===== src/rtl/lsu_bank_ctrl.sv =====
// Load/store front end for a 2 KiB byte space split over even/odd byte banks.
// Stores write same-cycle. Loads return one cycle later, with a hold stage for response back-pressure.
module lsu_bank_ctrl (
   input  logic        i_clk,
   input  logic        i_reset,
   input  logic        i_req_valid,
   output logic        o_req_ready,
   input  logic        i_req_we,
   input  logic [10:0] i_req_addr,
   input  logic [1:0]  i_req_size,
   input  logic        i_req_unsigned,
   input  logic [31:0] i_req_wdata,
   output logic [9:0]  o_addr_even_1,
   output logic [9:0]  o_addr_even_2,
   output logic [9:0]  o_addr_odd_1,
   output logic [9:0]  o_addr_odd_2,
   output logic [7:0]  o_data_even_1,
   output logic [7:0]  o_data_even_2,
   output logic [7:0]  o_data_odd_1,
   output logic [7:0]  o_data_odd_2,
   output logic        o_we_even_1,
   output logic        o_we_even_2,
   output logic        o_we_odd_1,
   output logic        o_we_odd_2,
   output logic        o_lsu_addr,
   input  logic [31:0] i_mem_data,
   output logic        o_rsp_valid,
   input  logic        i_rsp_ready,
   output logic [31:0] o_rsp_rdata,
   output logic        o_rsp_err,
   output logic [1:0]  o_dbg_state
);

   // Handshake: a request transfers on a cycle where i_req_valid & o_req_ready;
   // a response transfers on a cycle where o_rsp_valid & i_rsp_ready.
   typedef enum logic [1:0] {IDLE = 2'd0, RESP = 2'd1, HOLD = 2'd2} state_t;

   state_t            state_q, state_d;
   logic              accept, store_acc, load_acc;
   logic [9:0]        w, w_p1, w_p2;
   logic [3:0]        lane_mask, lane_we;
   logic [3:0][7:0]   lane_data;
   logic              r_a0, r_uns;
   logic [1:0]        r_size;
   logic [31:0]       hold_rdata, live_rdata;
   logic              hold_err, live_err;

   assign accept    = i_req_valid & o_req_ready;
   assign store_acc = accept & i_req_we;
   assign load_acc  = accept & ~i_req_we;
   assign o_dbg_state = state_q;

   // Bank addressing and lane routing
   always_comb begin
      w    = i_req_addr[10:1];
      w_p1 = w + 10'd1;
      w_p2 = w + 10'd2;
      lane_mask = 4'b0000;
      case (i_req_size)
         2'b00:   lane_mask = 4'b0001;
         2'b01:   lane_mask = 4'b0011;
         2'b10:   lane_mask = 4'b1111;
         default: lane_mask = 4'b0000;
      endcase
      lane_we = store_acc ? lane_mask : 4'b0000;
      for (int k = 0; k < 4; k++)
         lane_data[k] = lane_we[k] ? i_req_wdata[8*k +: 8] : 8'h00;
      if (!i_req_addr[0]) begin
         o_addr_even_1 = w;    o_addr_odd_1 = w;
         o_addr_even_2 = w_p1; o_addr_odd_2 = w_p1;
         o_we_even_1 = lane_we[0]; o_data_even_1 = lane_data[0];
         o_we_odd_1  = lane_we[1]; o_data_odd_1  = lane_data[1];
         o_we_even_2 = lane_we[2]; o_data_even_2 = lane_data[2];
         o_we_odd_2  = lane_we[3]; o_data_odd_2  = lane_data[3];
      end else begin
         o_addr_odd_1  = w;    o_addr_even_1 = w_p1;
         o_addr_odd_2  = w_p1; o_addr_even_2 = w_p2;
         o_we_odd_1  = lane_we[0]; o_data_odd_1  = lane_data[0];
         o_we_even_1 = lane_we[1]; o_data_even_1 = lane_data[1];
         o_we_odd_2  = lane_we[2]; o_data_odd_2  = lane_data[2];
         o_we_even_2 = lane_we[3]; o_data_even_2 = lane_data[3];
      end
   end

   // Load result formatting from lane-ordered memory data
   always_comb begin
      live_rdata = 32'h0;
      live_err   = 1'b0;
      case (r_size)
         2'b00: live_rdata = r_uns ? {24'h0, i_mem_data[7:0]}
                                   : {{24{i_mem_data[7]}}, i_mem_data[7:0]};
         2'b01: live_rdata = r_uns ? {16'h0, i_mem_data[15:0]}
                                   : {{16{i_mem_data[15]}}, i_mem_data[15:0]};
         2'b10: live_rdata = i_mem_data;
         default: live_err = 1'b1;
      endcase
   end

   always_comb begin
      state_d     = state_q;
      o_req_ready = 1'b0;
      o_rsp_valid = 1'b0;
      o_rsp_rdata = 32'h0;
      o_rsp_err   = 1'b0;
      case (state_q)
         IDLE: begin
            o_req_ready = 1'b1;
            if (load_acc) state_d = RESP;
         end
         RESP: begin
            o_req_ready = i_rsp_ready;
            o_rsp_valid = 1'b1;
            o_rsp_rdata = live_rdata;
            o_rsp_err   = live_err;
            if (!i_rsp_ready)  state_d = HOLD;
            else if (load_acc) state_d = RESP;
            else               state_d = IDLE;
         end
         HOLD: begin
            o_rsp_valid = 1'b1;
            o_rsp_rdata = hold_rdata;
            o_rsp_err   = hold_err;
            if (i_rsp_ready) state_d = load_acc ? RESP : IDLE;
         end
         default: state_d = IDLE;
      endcase
      // Reset overrides the outputs immediately, not only after the next edge
      if (i_reset) begin
         o_req_ready = 1'b0;
         o_rsp_valid = 1'b0;
         o_rsp_rdata = 32'h0;
         o_rsp_err   = 1'b0;
      end
   end

   assign o_lsu_addr = i_reset ? 1'b0 : r_a0;

   always_ff @(posedge i_clk) begin
      if (i_reset) begin
         state_q    <= IDLE;
         r_a0       <= 1'b0;
         r_size     <= 2'b00;
         r_uns      <= 1'b0;
         hold_rdata <= 32'h0;
         hold_err   <= 1'b0;
      end else begin
         state_q <= state_d;
         if (load_acc) begin
            r_a0   <= i_req_addr[0];
            r_size <= i_req_size;
            r_uns  <= i_req_unsigned;
         end
         if (state_q == RESP && !i_rsp_ready) begin
            hold_rdata <= live_rdata;
            hold_err   <= live_err;
         end
      end
   end

endmodule


===== config.mk =====
export PLATFORM = asap7
export DESIGN_NAME = lsu_bank_ctrl
export DESIGN_NICKNAME = d
export VERILOG_FILES = /design/src/rtl/lsu_bank_ctrl.sv
export SDC_FILE = /design/constraint.sdc
export NUM_CORES = 1
export LEC_CHECK = 0
export CAP_MARGIN = 20
export CORE_MARGIN = 1.5
export CORE_UTILIZATION = 56
export CORNER = TC
export DETAILED_ROUTE_END_ITERATION = 7
export DONT_BUFFER_PORTS = 1
export PLACE_DENSITY = 0.74
export SLEW_MARGIN = 25
export SYNTH_ARGS = -nofsm -noshare
export SYNTH_HDL_FRONTEND = slang
export SYNTH_SLANG_ARGS = --single-unit

===== constraint.sdc =====
# times in ps, capacitances in fF
create_clock -name i_clk -period 580 [get_ports i_clk]
set_input_delay 116 -clock i_clk [delete_from_list [all_inputs] [get_ports i_clk]]
set_output_delay 116 -clock i_clk [all_outputs]
set_load 2 [all_outputs]

# --- Word level (Yosys, flattened, before mapping) ---
# Cells that the tools add are included.
totals:
  ff_bits: 39
  latchBits: 0
  mem_bits_rw: 0
  mem_bits_ro: 0
  input_bits: 83
  output_inout_bits: 114
  elab_cells: 62
  mem_count: 0
classes:
  add_sub_neg: 2
  multipliers: 0
  div_mod_pow: 0
  order_cmp: 0
  n_eq_ne: 8
  shifts: 0
  n_mux: 34
  bitwise_logic: 4
  n_reduce_logical: 8
op_table:
  columns: ["op", "count"]
  rows:
  - ["$mux 32", 3]
  - ["$pmux 32 s3", 1]
  - ["$mux 8", 8]
  - ["$pmux 32 s2", 1]
  - ["$mux 10", 2]
  - ["$pmux 4 s3", 1]
  - ["$mux 1", 11]
  - ["$add 10x1->10 const B", 1]
  - ["$add 10x2->10 const B", 1]
  - ["$eq 2x1->1 const B", 3]
  - ["$eq 2x2->1 const B", 3]
  - ["$logic_not 2->1", 3]
  - ["$mux 2", 3]
  - ["$pmux 2 s3", 1]
  - ["$mux 4", 1]
  - ["$ne 2x2->1 const B", 2]
  - ["$pmux 1 s2", 2]
  - ["$and 1x1->1", 3]
  - ["$reduce_or 3->1", 1]
  - ["$reduce_and 2->1", 1]
  - ["$reduce_or 2->1", 1]
  - ["$logic_and 1x1->1", 1]
  - ["$logic_not 1->1", 1]
  - ["$not 1->1", 1]

# --- Longest topological paths before layout ---
# Gate-level depths: netlist of run 1.
depth:
  depth_word: 8
  mapped_depth: 7
  ltp_nobuf: 6

# --- Least setup slack after synthesis of run 1 ---
# Ideal clock, no wire load.
synth_path:
  path_type: "input port to output port"
  from: "in i_rsp_ready"
  to: "out o_we_odd_2"
  arrival_time_ps: 279.9
  required_ps: 464.0
  setup_slack_ps: 184.1
  path_stages: 6
  n_path_buf: 3
  path_cell_list: "OR2x2 AND3x1 BUFx6f AND5x2 BUFx6f BUFx2"
synth_via:
  elab_chain_cells: 6
synth_rtl:
  columns: ["item", "line", "text"]
  rows:
  - ["from (decl)", "28", "input logic i_rsp_ready,"]
  - ["$pmux 1 s2", "105", "case (state_q)"]
  - ["$mux 1", "128", "if (i_reset) begin"]
  - ["via o_req_ready", "7", "output logic o_req_ready,"]
  - ["$and 1x1->1", "48", "assign accept = i_req_valid & o_req_ready;"]
  - ["$and 1x1->1", "49", "assign store_acc = accept & i_req_we;"]
  - ["$mux 4", "65", "lane_we = store_acc ? lane_mask : 4'b0000;"]
  - ["$mux 1", "68", "if (!i_req_addr[0]) begin"]
  - ["to (decl)", "24", "output logic o_we_odd_2,"]
# The timed path passes the listed nets, and every way through them passes these cells.

# --- Worst setup path in the final report of run 1 ---
layout_path:
  from: "reg state_q[0] (netlist: o_dbg_state[0])"
  to: "out o_data_even_2[3]"
layout_via:
  elab_chain_cells: 8
  elab_cells_between_ends: 10
  classes_between: "eq/ne: 1; mux: 6; bitwise: 2; reduce/logical: 1"
layout_rtl:
  columns: ["item", "line", "text"]
  rows:
  - ["from (decl)", "38", "state_t state_q, state_d;"]
  - ["from (signal assigned)", "147", "state_q <= state_d;"]
  - ["$eq 2x1->1 / $logic_not 2->1 (equally long branches)", "105", null]
  - ["$pmux 1 s2 *", "105", null]
  - ["$mux 1 *", "128", null]
  - ["via o_req_ready", "7", null]
  - ["$and 1x1->1 *", "48", null]
  - ["$and 1x1->1 *", "49", null]
  - ["$mux 4 *", "65", null]
  - ["$mux 8", "67", "lane_data[k] = lane_we[k] ? i_req_wdata[8*k +: 8] : 8'h00;"]
  - ["$mux 8 *", "68", null]
  - ["to (decl)", "18", "output logic [7:0] o_data_even_2,"]
# The timed path passes the listed nets; every way through them passes the cells marked *.

==> results of run 1 <==
==> path summary, 6_finish.rpt <==
path | start | cells past startpoint | end
max | o_dbg_state[0] | 4 | o_data_even_2[3]
min reg2reg | hold_err | 1 | hold_err
max reg2reg | o_dbg_state[1] | 4 | hold_rdata[10]
min | i_reset | 1 | hold_err
==> where the power goes <==
part	leakage [nW]	switching, mW	internal, mW
combinational	34.8	0.0297	0.0250
clock	1.43	0.0271	0.0347
sequential	8.62	0.00270	0.0828
==> cell usage in the layout (no fill, tap or decap), drive strengths merged <==
master and instances:
AND2 58, AND3 15, AND4 3, AND5 3, AO21 67, AO221 2, AO32 16, AOI21 25
AOI22 7, AOI221 1, BUF 13, DFFHQN 39, INV 37, NAND2 14, NAND3 1, NOR2 1
NOR3 1, OA21 2, OA211 18, OA22 16, OAI21 1, OAI22 24, OR2 5, OR3 4
XNOR2 9, XOR2 18
==> state kept, by name (all words and copies together), names as in the netlist <==
name         cells
hold_err         1
hold_rdata      32
o_dbg_state      2
r_a0             1
r_size           2
r_uns            1
==> stage by stage <==
stage                     hold WS [ps]  cell area [µm²]  power [mW]   util  instances
final                             55.2             51.9       0.202  0.569        470
after global routing              52.8             51.9       0.208  0.569        470
after detailed placement          59.7             50.9       0.144  0.557        462
after CTS                         53.6             51.9       0.203  0.569        470
after global placement            59.2             50.6       0.143  0.554        460
after floorplan                   58.2             52.6       0.147      -        442
==> layer usage <==
metal	global-route usage	wire [µm]	vias to the layer above
M1	-	-	1464
M2	0.170	406	2019
M3	0.170	559	357
M4	0.0669	222	122
M5	0.0410	102	0
M6	0	0	0
M7	0	0	-
==> cells by family after synthesis <==
group           Yosys count  share of synthesized area
flops                    39                      0.216
xor+xnor                 27                     0.0823
buf+inv                  92                      0.114
compound gates          179                      0.388
simple gates            105                      0.199
==> cell type report <==
class | instances | area share
flip-flops and latches | 39 | 0.219
clock buffers | 8 | 0.0208
multi-input cells | 311 | 0.678
well taps | 70 | 0.0393
repair buffers | 5 | 0.0107
inverters | 37 | 0.0320
==> worst register-to-register path: stages (launching register included) <==
cell	delay, ps
DFFHQNx1	79
INVx1	56
OR3x1	121
AO221x1	61
OA211x2	36
==> flow_summary.json, run 1 <==
{
  "status": "completed",
  "grt_max_degree": 43,
  "rsz0062_at_grt": "no",
  "synth.cell_area_um2": 52.6,
  "htreeDepth": 2,
  "drt-pass1-iter-count": 4,
  "multiInputGateArea_um2": 35.2,
  "grt_pass1_wl_um": 1930,
  "tightest_slew_ps": 224,
  "die_w_um": 12.7,
  "leakage_nw": 44.9,
  "fmax_ghz": 2.05,
  "die_h_um": 12.7,
  "yosysMostFrequentCell": "AO21x1",
  "ys_top_cells_by_area": "DFFHQNx1, AO21x1, AND2x2",
  "drive_gt1_frac": 0.365,
  "period_share": 0.840,
  "r2r_slack_ps": 229,
  "clock-sinks": 39,
  "tns_ps": 0,
  "grt_pass1_vias": 3686,
  "synth_cells": 442,
  "pre_cts_ws_ps": 151,
  "avgRoutedWirePerCell_um": 2.75,
  "cts_setup_buffers": 0,
  "drv_cap": 0,
  "cp.arrival_ps": 371,
  "synth_top_cell_by_area": "DFFHQNx1",
  "yosysTopAreaCellShare": 0.216,
  "ys_ff_latch": 39,
  "power_density_nw_per_um2": 3890,
  "ys_warn_count": 1,
  "insertion_delay_ps": 53,
  "die_area_um2": 161,
  "syn_to_final_growth_pct": -1.30,
  "root_buffer": "BUFx2",
  "drt-total-wl_um": 1290,
  "cp-end-kind": "output port",
  "rows": 35,
  "ctsResizeCount": 0,
  "async_reset_ff_frac": 0,
  "drtAntennaViolNets": 0,
  "cts_tree": "done",
  "crit_buf_inv": 0,
  "coreArea_um2": 91.3,
  "cts_buffers": 5,
  "required_ps": 464,
  "min_period_ps": 487,
  "finalNetCount": 482,
  "num_io_pins": 197,
  "peakVddDrop_uv": 1510,
  "ff_latch_area_um2": 11.4,
  "finClkSkew_ps": 4.39,
  "place.port_buffers": 0,
  "holdCritPathClass": "in2reg",
  "hpwlAfterDp_um": 1030,
  "cts_buffer_depth": 2,
  "path_max_fanout": 18,
  "grt_usage": 0.0908,
  "vias_per_cell": 8.43,
  "hold_buffers": 0,
  "ys.flop_type": "DFFHQNx1",
  "setup_viol": 0,
  "syn_nets": 525,
  "crit_path_max_incr_delay_ps": 96,
  "syn_avg_cell_area_um2": 0.119,
  "place.gp.congestion": 0.592,
  "worst_slack_ps": 92.7,
  "fill_cells": 484,
  "critical_path_class": "reg2out",
  "critPathTopFamily": "simple AND/OR/NAND/NOR gates",
  "drv_slew": 0,
  "drc": 0,
  "worstPathCellList": "OR2x2 -> AND3x1 -> AND5x2 -> AND2x2",
  "yosysUniqueCellTypes": 34,
  "vias": 3962,
  "critical-path-slowest-cell": "DFFHQNx1",
  "hold_viol": 0,
  "yosysSeqAreaShare": 0.216,
  "max_slew_margin": 0.300,
  "ys_top_cells_by_count": "AO21x1, AND2x2, BUFx2",
  "num_antenna_cells": 0,
  "worstSetupStartpointType": "flip-flop",
  "drt_iter0_markers": 105,
  "grt_overflow": 0,
  "path_clk_slew_ps": 39,
  "initial_core_util": 0.576
}
Power figures use the tool's default switching activity.
==> run 2, diff against run 1 <==
ABC_AREA = 1   (was not set)
PLACE_DENSITY = 0.77   (was 0.74)
clock period = 420 ps   (was 580 ps; I/O delays follow)
==> flow_summary.json, run 2 <==
{
  "worst_slack_ps": 13.8,
  "num_io_pins": 197,
  "ys.flop_type": "DFFHQNx1",
  "syn_nets": 639,
  "worstSetupStartpointType": "flip-flop",
  "place.port_buffers": 0,
  "max_slew_margin": 0.515,
  "finalNonFillerCells": 604,
  "yosysMostFrequentCell": "AOI21x1",
  "grt_max_degree": 63,
  "hpwlAfterDp_um": 1130,
  "power_density_nw_per_um2": 4330,
  "async_reset_ff_frac": 0,
  "holdCritPathClass": "in2reg",
  "cts_tree": "done",
  "finalNetCount": 608,
  "die_h_um": 13.7,
  "intPower_mw": 0.179,
  "syn_avg_cell_area_um2": 0.116,
  "ys_warn_count": 1,
  "clockPowerShare": 0.270,
  "period_share": 0.967,
  "cts_buffers": 5,
  "drt-pass1-iter-count": 3,
  "final_area_um2": 63.5,
  "die_w_um": 13.7,
  "yosysTopAreaCellShare": 0.232,
  "path_max_fanout": 16,
  "fin_util": 0.564,
  "hold_viol": 0,
  "required_ps": 336,
  "ys_top_cells_by_area": "AOI21x1, DFFHQNx1, NOR2x1",
  "cp-end-kind": "output port",
  "avgRoutedWirePerCell_um": 2.45,
  "path_clk_slew_ps": 24,
  "drive_gt1_frac": 0.169,
  "pre_cts_ws_ps": 49.4,
  "grt_pass1_vias": 4513,
  "yosysUniqueCellTypes": 33,
  "place.gp.congestion": 0.569,
  "rsz0062_at_grt": "no",
  "power_frac_comb": 0.311,
  "grt_overflow": 0,
  "initial_core_util": 0.573,
  "yosysSeqAreaShare": 0.176,
  "p_sw_mw": 0.0961,
  "tns_ps": 0,
  "grt_usage": 0.0890,
  "synth_top_cell_by_area": "AOI21x1",
  "status": "completed",
  "placed_area_um2": 61.7,
  "drv_cap": 0,
  "drv_slew": 0,
  "vias_per_cell": 7.84,
  "drt-total-wl_um": 1480,
  "drt_iter0_markers": 68,
  "htreeDepth": 2,
  "drtAntennaViolNets": 0,
  "num_antenna_cells": 0,
  "grt_pass1_wl_um": 2270,
  "largest_reg_flops": 32,
  "cp.arrival_ps": 322,
  "most-common-layout-cells": "AOI21x1, NOR2x1, AO21x1",
  "cts_buffer_depth": 2,
  "die_area_um2": 188,
  "fmax_ghz": 2.46,
  "tightest_slew_ps": 155,
  "syn_to_final_growth_pct": -1.52,
  "critical_path_class": "reg2out",
  "synth_cells": 556,
  "place_inst": 587,
  "rows": 39,
  "swShare": 0.349,
  "seq_power_share": 0.420,
  "clock-sinks": 39,
  "top_register": "hold_rdata",
  "drc": 0,
  "vias": 4737,
  "peakVddDrop_uv": 2880,
  "leakage_nw": 51.1,
  "ys_top_cells_by_count": "AOI21x1, NOR2x1, AO21x1",
  "synth.cell_area_um2": 64.5,
  "coreArea_um2": 113,
  "setup_viol": 0,
  "finClkSkew_ps": 2.06,
  "root_buffer": "BUFx4",
  "layout_commonest_cell": "AOI21x1",
  "ys_ff_latch": 39,
  "insertion_delay_ps": 55,
  "fill_cells": 620,
  "min_period_ps": 406
}
## run 2: logic make-up (layout without fill, tap and decap cells)
kind of cell | Yosys count | in the layout | synth area share
AO/OA/AOI/OAI | 220 | 220 | 0.375
XOR/XNOR | 13 | 13 | 0.0323
buffers and inverters | 97 | 66 | 0.129
flip-flops | 39 | 39 | 0.176
AND/OR/NAND/NOR | 187 | 188 | 0.287
## run 2: cell type report
class                      count  area, µm²  share of cell area
inverter                      38       1.98              0.0312
multi-input combinational    421       45.0               0.708
clock buffer                   7      0.831              0.0131
timing repair buffer          20       1.98              0.0312
sequential                    39       11.4               0.179
tap                           78       2.27              0.0358
clock inverter                 1     0.0729             0.00115
## run 2: power by group through the flow
stage | clock network [mW] | logic (mW) | registers [mW]
after floorplan | 0 | 0.0970 | 0.120
after global placement | 0 | 0.0840 | 0.120
after detailed placement | 0 | 0.0849 | 0.120
after CTS | 0.0751 | 0.0851 | 0.115
after global routing | 0.0777 | 0.0895 | 0.116
final | 0.0742 | 0.0854 | 0.115
## run 2: through the flow
stage,hold slack [ps],power (mW)
floorplan,64.2,0.217
global placement,65.0,0.204
detailed placement,66.1,0.205
CTS,21.9,0.276
global route,21.4,0.283
finish,20.5,0.275
## run 2: layer usage
| metal | routed length, µm | global-route usage | up-vias |
|---|---|---|---|
| M1 | - | - | 1803 |
| M2 | 465 | 0.176 | 2422 |
| M3 | 691 | 0.172 | 379 |
| M4 | 197 | 0.0472 | 133 |
| M5 | 125 | 0.0419 | 0 |
| M6 | 0 | 0 | 0 |
| M7 | 0 | 0 | - |
## run 2: final timing paths
path / slack (ps) / startpoint / end / depth (start not counted)
worst max-delay path: 14 / o_dbg_state[1] / o_data_even_2[0] / 7
worst min-delay path: 21 / i_reset / hold_rdata[8] / 1
worst max register to register: 120 / o_dbg_state[1] / hold_rdata[19] / 7
worst min register to register: 66 / hold_rdata[8] / hold_rdata[8] / 2
## run 2: what timing repair did
| item | CTS | global route |
|---|---|---|
| endpoints found under the setup margin | 2 | 11 |
| endpoints found under the hold margin | 0 | 0 |
| setup buffers | 0 | 8 |
| cloned | 0 | 1 |
| hold buffers | 0 | 0 |
| pin swaps | 0 | 1 |
| resized for setup | 1 | 0 |
## run 2: critical path, cell delays in order (launching register included)
cell and delay (ps):
DFFHQNx2 81, INVx11 14, NOR2x2 14, NAND3x2 43, NOR3x2 35, BUFx6f 34
AOI21x1 18, NOR2x1 24
==> run 3, diff against run 2 <==
CORE_MARGIN = 0.75   (was 1.5)
==> flow_summary.json, run 3 (same netlist as run 2, synthesis figures left out) <==
{
  "tightest_slew_ps": 159,
  "grtUsagem2": 0.212,
  "holdCritPathClass": "in2reg",
  "status": "completed",
  "cp-startpoint": "o_dbg_state[1]",
  "drt-total-wl_um": 1310,
  "busiest_layer": "M2",
  "root_buffer": "BUFx4",
  "fill_cells": 613,
  "drt-pass1-iter-count": 4,
  "avgRoutedWirePerCell_um": 2.19,
  "vias": 4708,
  "r2r_slack_ps": 113,
  "drtAntennaViolNets": 0,
  "placed_area_um2": 61.5,
  "power_mw": 0.271,
  "hpwlAfterDp_um": 975,
  "finalNetCount": 602,
  "grt_pass1_vias": 4670,
  "leakage_nw": 50.0,
  "cts_buffer_depth": 2,
  "syn_to_final_growth_pct": -2.62,
  "largest_reg_flops": 32,
  "grtUsagem4": 0.0505,
  "required_ps": 336,
  "cp.arrival_ps": 319,
  "cts_tree": "done",
  "hold_viol": 0,
  "hold_buffers": 0,
  "path_clk_slew_ps": 23,
  "vias_per_cell": 7.87,
  "most-common-layout-cells": "AOI21x1, NOR2x1, AO21x1",
  "min_to": "hold_rdata[31]",
  "drv_cap": 0,
  "top_register": "hold_rdata",
  "worstReg2RegEnd": "hold_rdata[16]",
  "reg2reg_depth": 7,
  "layout_commonest_cell": "AOI21x1",
  "place_inst": 585,
  "min_path_cells": 1,
  "critical_path_class": "reg2out",
  "grt_overflow": 0,
  "insertion_delay_ps": 55,
  "whs_ps": 20.1,
  "die_area_um2": 150,
  "path_max_fanout": 15,
  "drv_slew": 0,
  "min_period_ps": 403,
  "rows": 39,
  "ctsResizeCount": 0,
  "tns_ps": 0,
  "finClkSkew_ps": 3.12,
  "clock-sinks": 39,
  "fmax_ghz": 2.48,
  "num_io_pins": 197,
  "grt_usage": 0.105,
  "peakVddDrop_uv": 2370,
  "m3_usage": 0.207,
  "grt_max_degree": 63,
  "period_share": 0.959,
  "final_area_um2": 62.8,
  "power_density_nw_per_um2": 4320,
  "setup_viol": 0,
  "r2r-start": "o_dbg_state[1]",
  "coreArea_um2": 113,
  "die_h_um": 12.2,
  "drc": 0,
  "die_w_um": 12.2,
  "rsz0062_at_grt": "no",
  "max_slew_margin": 0.503,
  "place.gp.congestion": 0.556,
  "initial_core_util": 0.573,
  "htreeDepth": 2,
  "drive_gt1_frac": 0.160,
  "cts_buffers": 5,
  "finalNonFillerCells": 598,
  "grt_pass1_wl_um": 2130,
  "worstSetupStartpointType": "flip-flop",
  "num_antenna_cells": 0,
  "drt_iter0_markers": 61,
  "worstHoldStart": "i_reset",
  "cp-end-kind": "output port",
  "place.port_buffers": 0
}
[run 3: layout make-up]
cell class	count	area, µm²	area share
Tap cell	78	2.27	0.0362
Clock buffer	8	0.860	0.0137
Inverter	38	1.98	0.0316
Sequential cell	39	11.4	0.181
Multi-Input combinational cell	420	44.8	0.714
Timing Repair Buffer	15	1.49	0.0237
[run 3: worst max-delay path by stage]
stage                            to  slack (ps)
detailed placement  o_data_odd_2[3]          52
finish              o_data_odd_2[3]          17
floorplan           o_data_odd_2[0]          77
global route        o_data_odd_2[3]           6
CTS                 o_data_odd_2[3]           2
global placement    o_data_odd_2[1]          57
[run 3: where the power goes]
group          total [mW]  switching [mW]  internal, mW
combinational      0.0837          0.0558        0.0278
clock              0.0718          0.0356        0.0362
sequential          0.115         0.00202         0.113
total               0.271          0.0935         0.177
[run 3: critical path: stages, from the launching register on]
cell      delay, ps
DFFHQNx1         81
INVx11           16
NOR2x2           15
NAND3x2          35
NOR3x2           36
BUFx6f           35
AOI21x1          22
NOR2x2           20
[run 3: per-stage QoR]
| stage | util | worst slack, ps |
|---|---|---|
| finish | 0.558 | 17.4 |
| global route | 0.558 | 6.42 |
| CTS | 0.554 | 1.61 |
| detailed placement | 0.546 | 52.0 |
| global placement | 0.546 | 57.1 |
| floorplan | - | 76.7 |
[run 3: repair_timing]
action / CTS / global route
setup endpoints to repair: 0 / 11
setup buffers: 0 / 5
hold endpoints to repair: 0 / 0
[run 3: layer usage]
layer	wire length, µm	vias to the layer above
M7	0	-
M6	0	0
M5	102	2
M4	163	118
M3	624	353
M2	421	2446
M1	-	1789
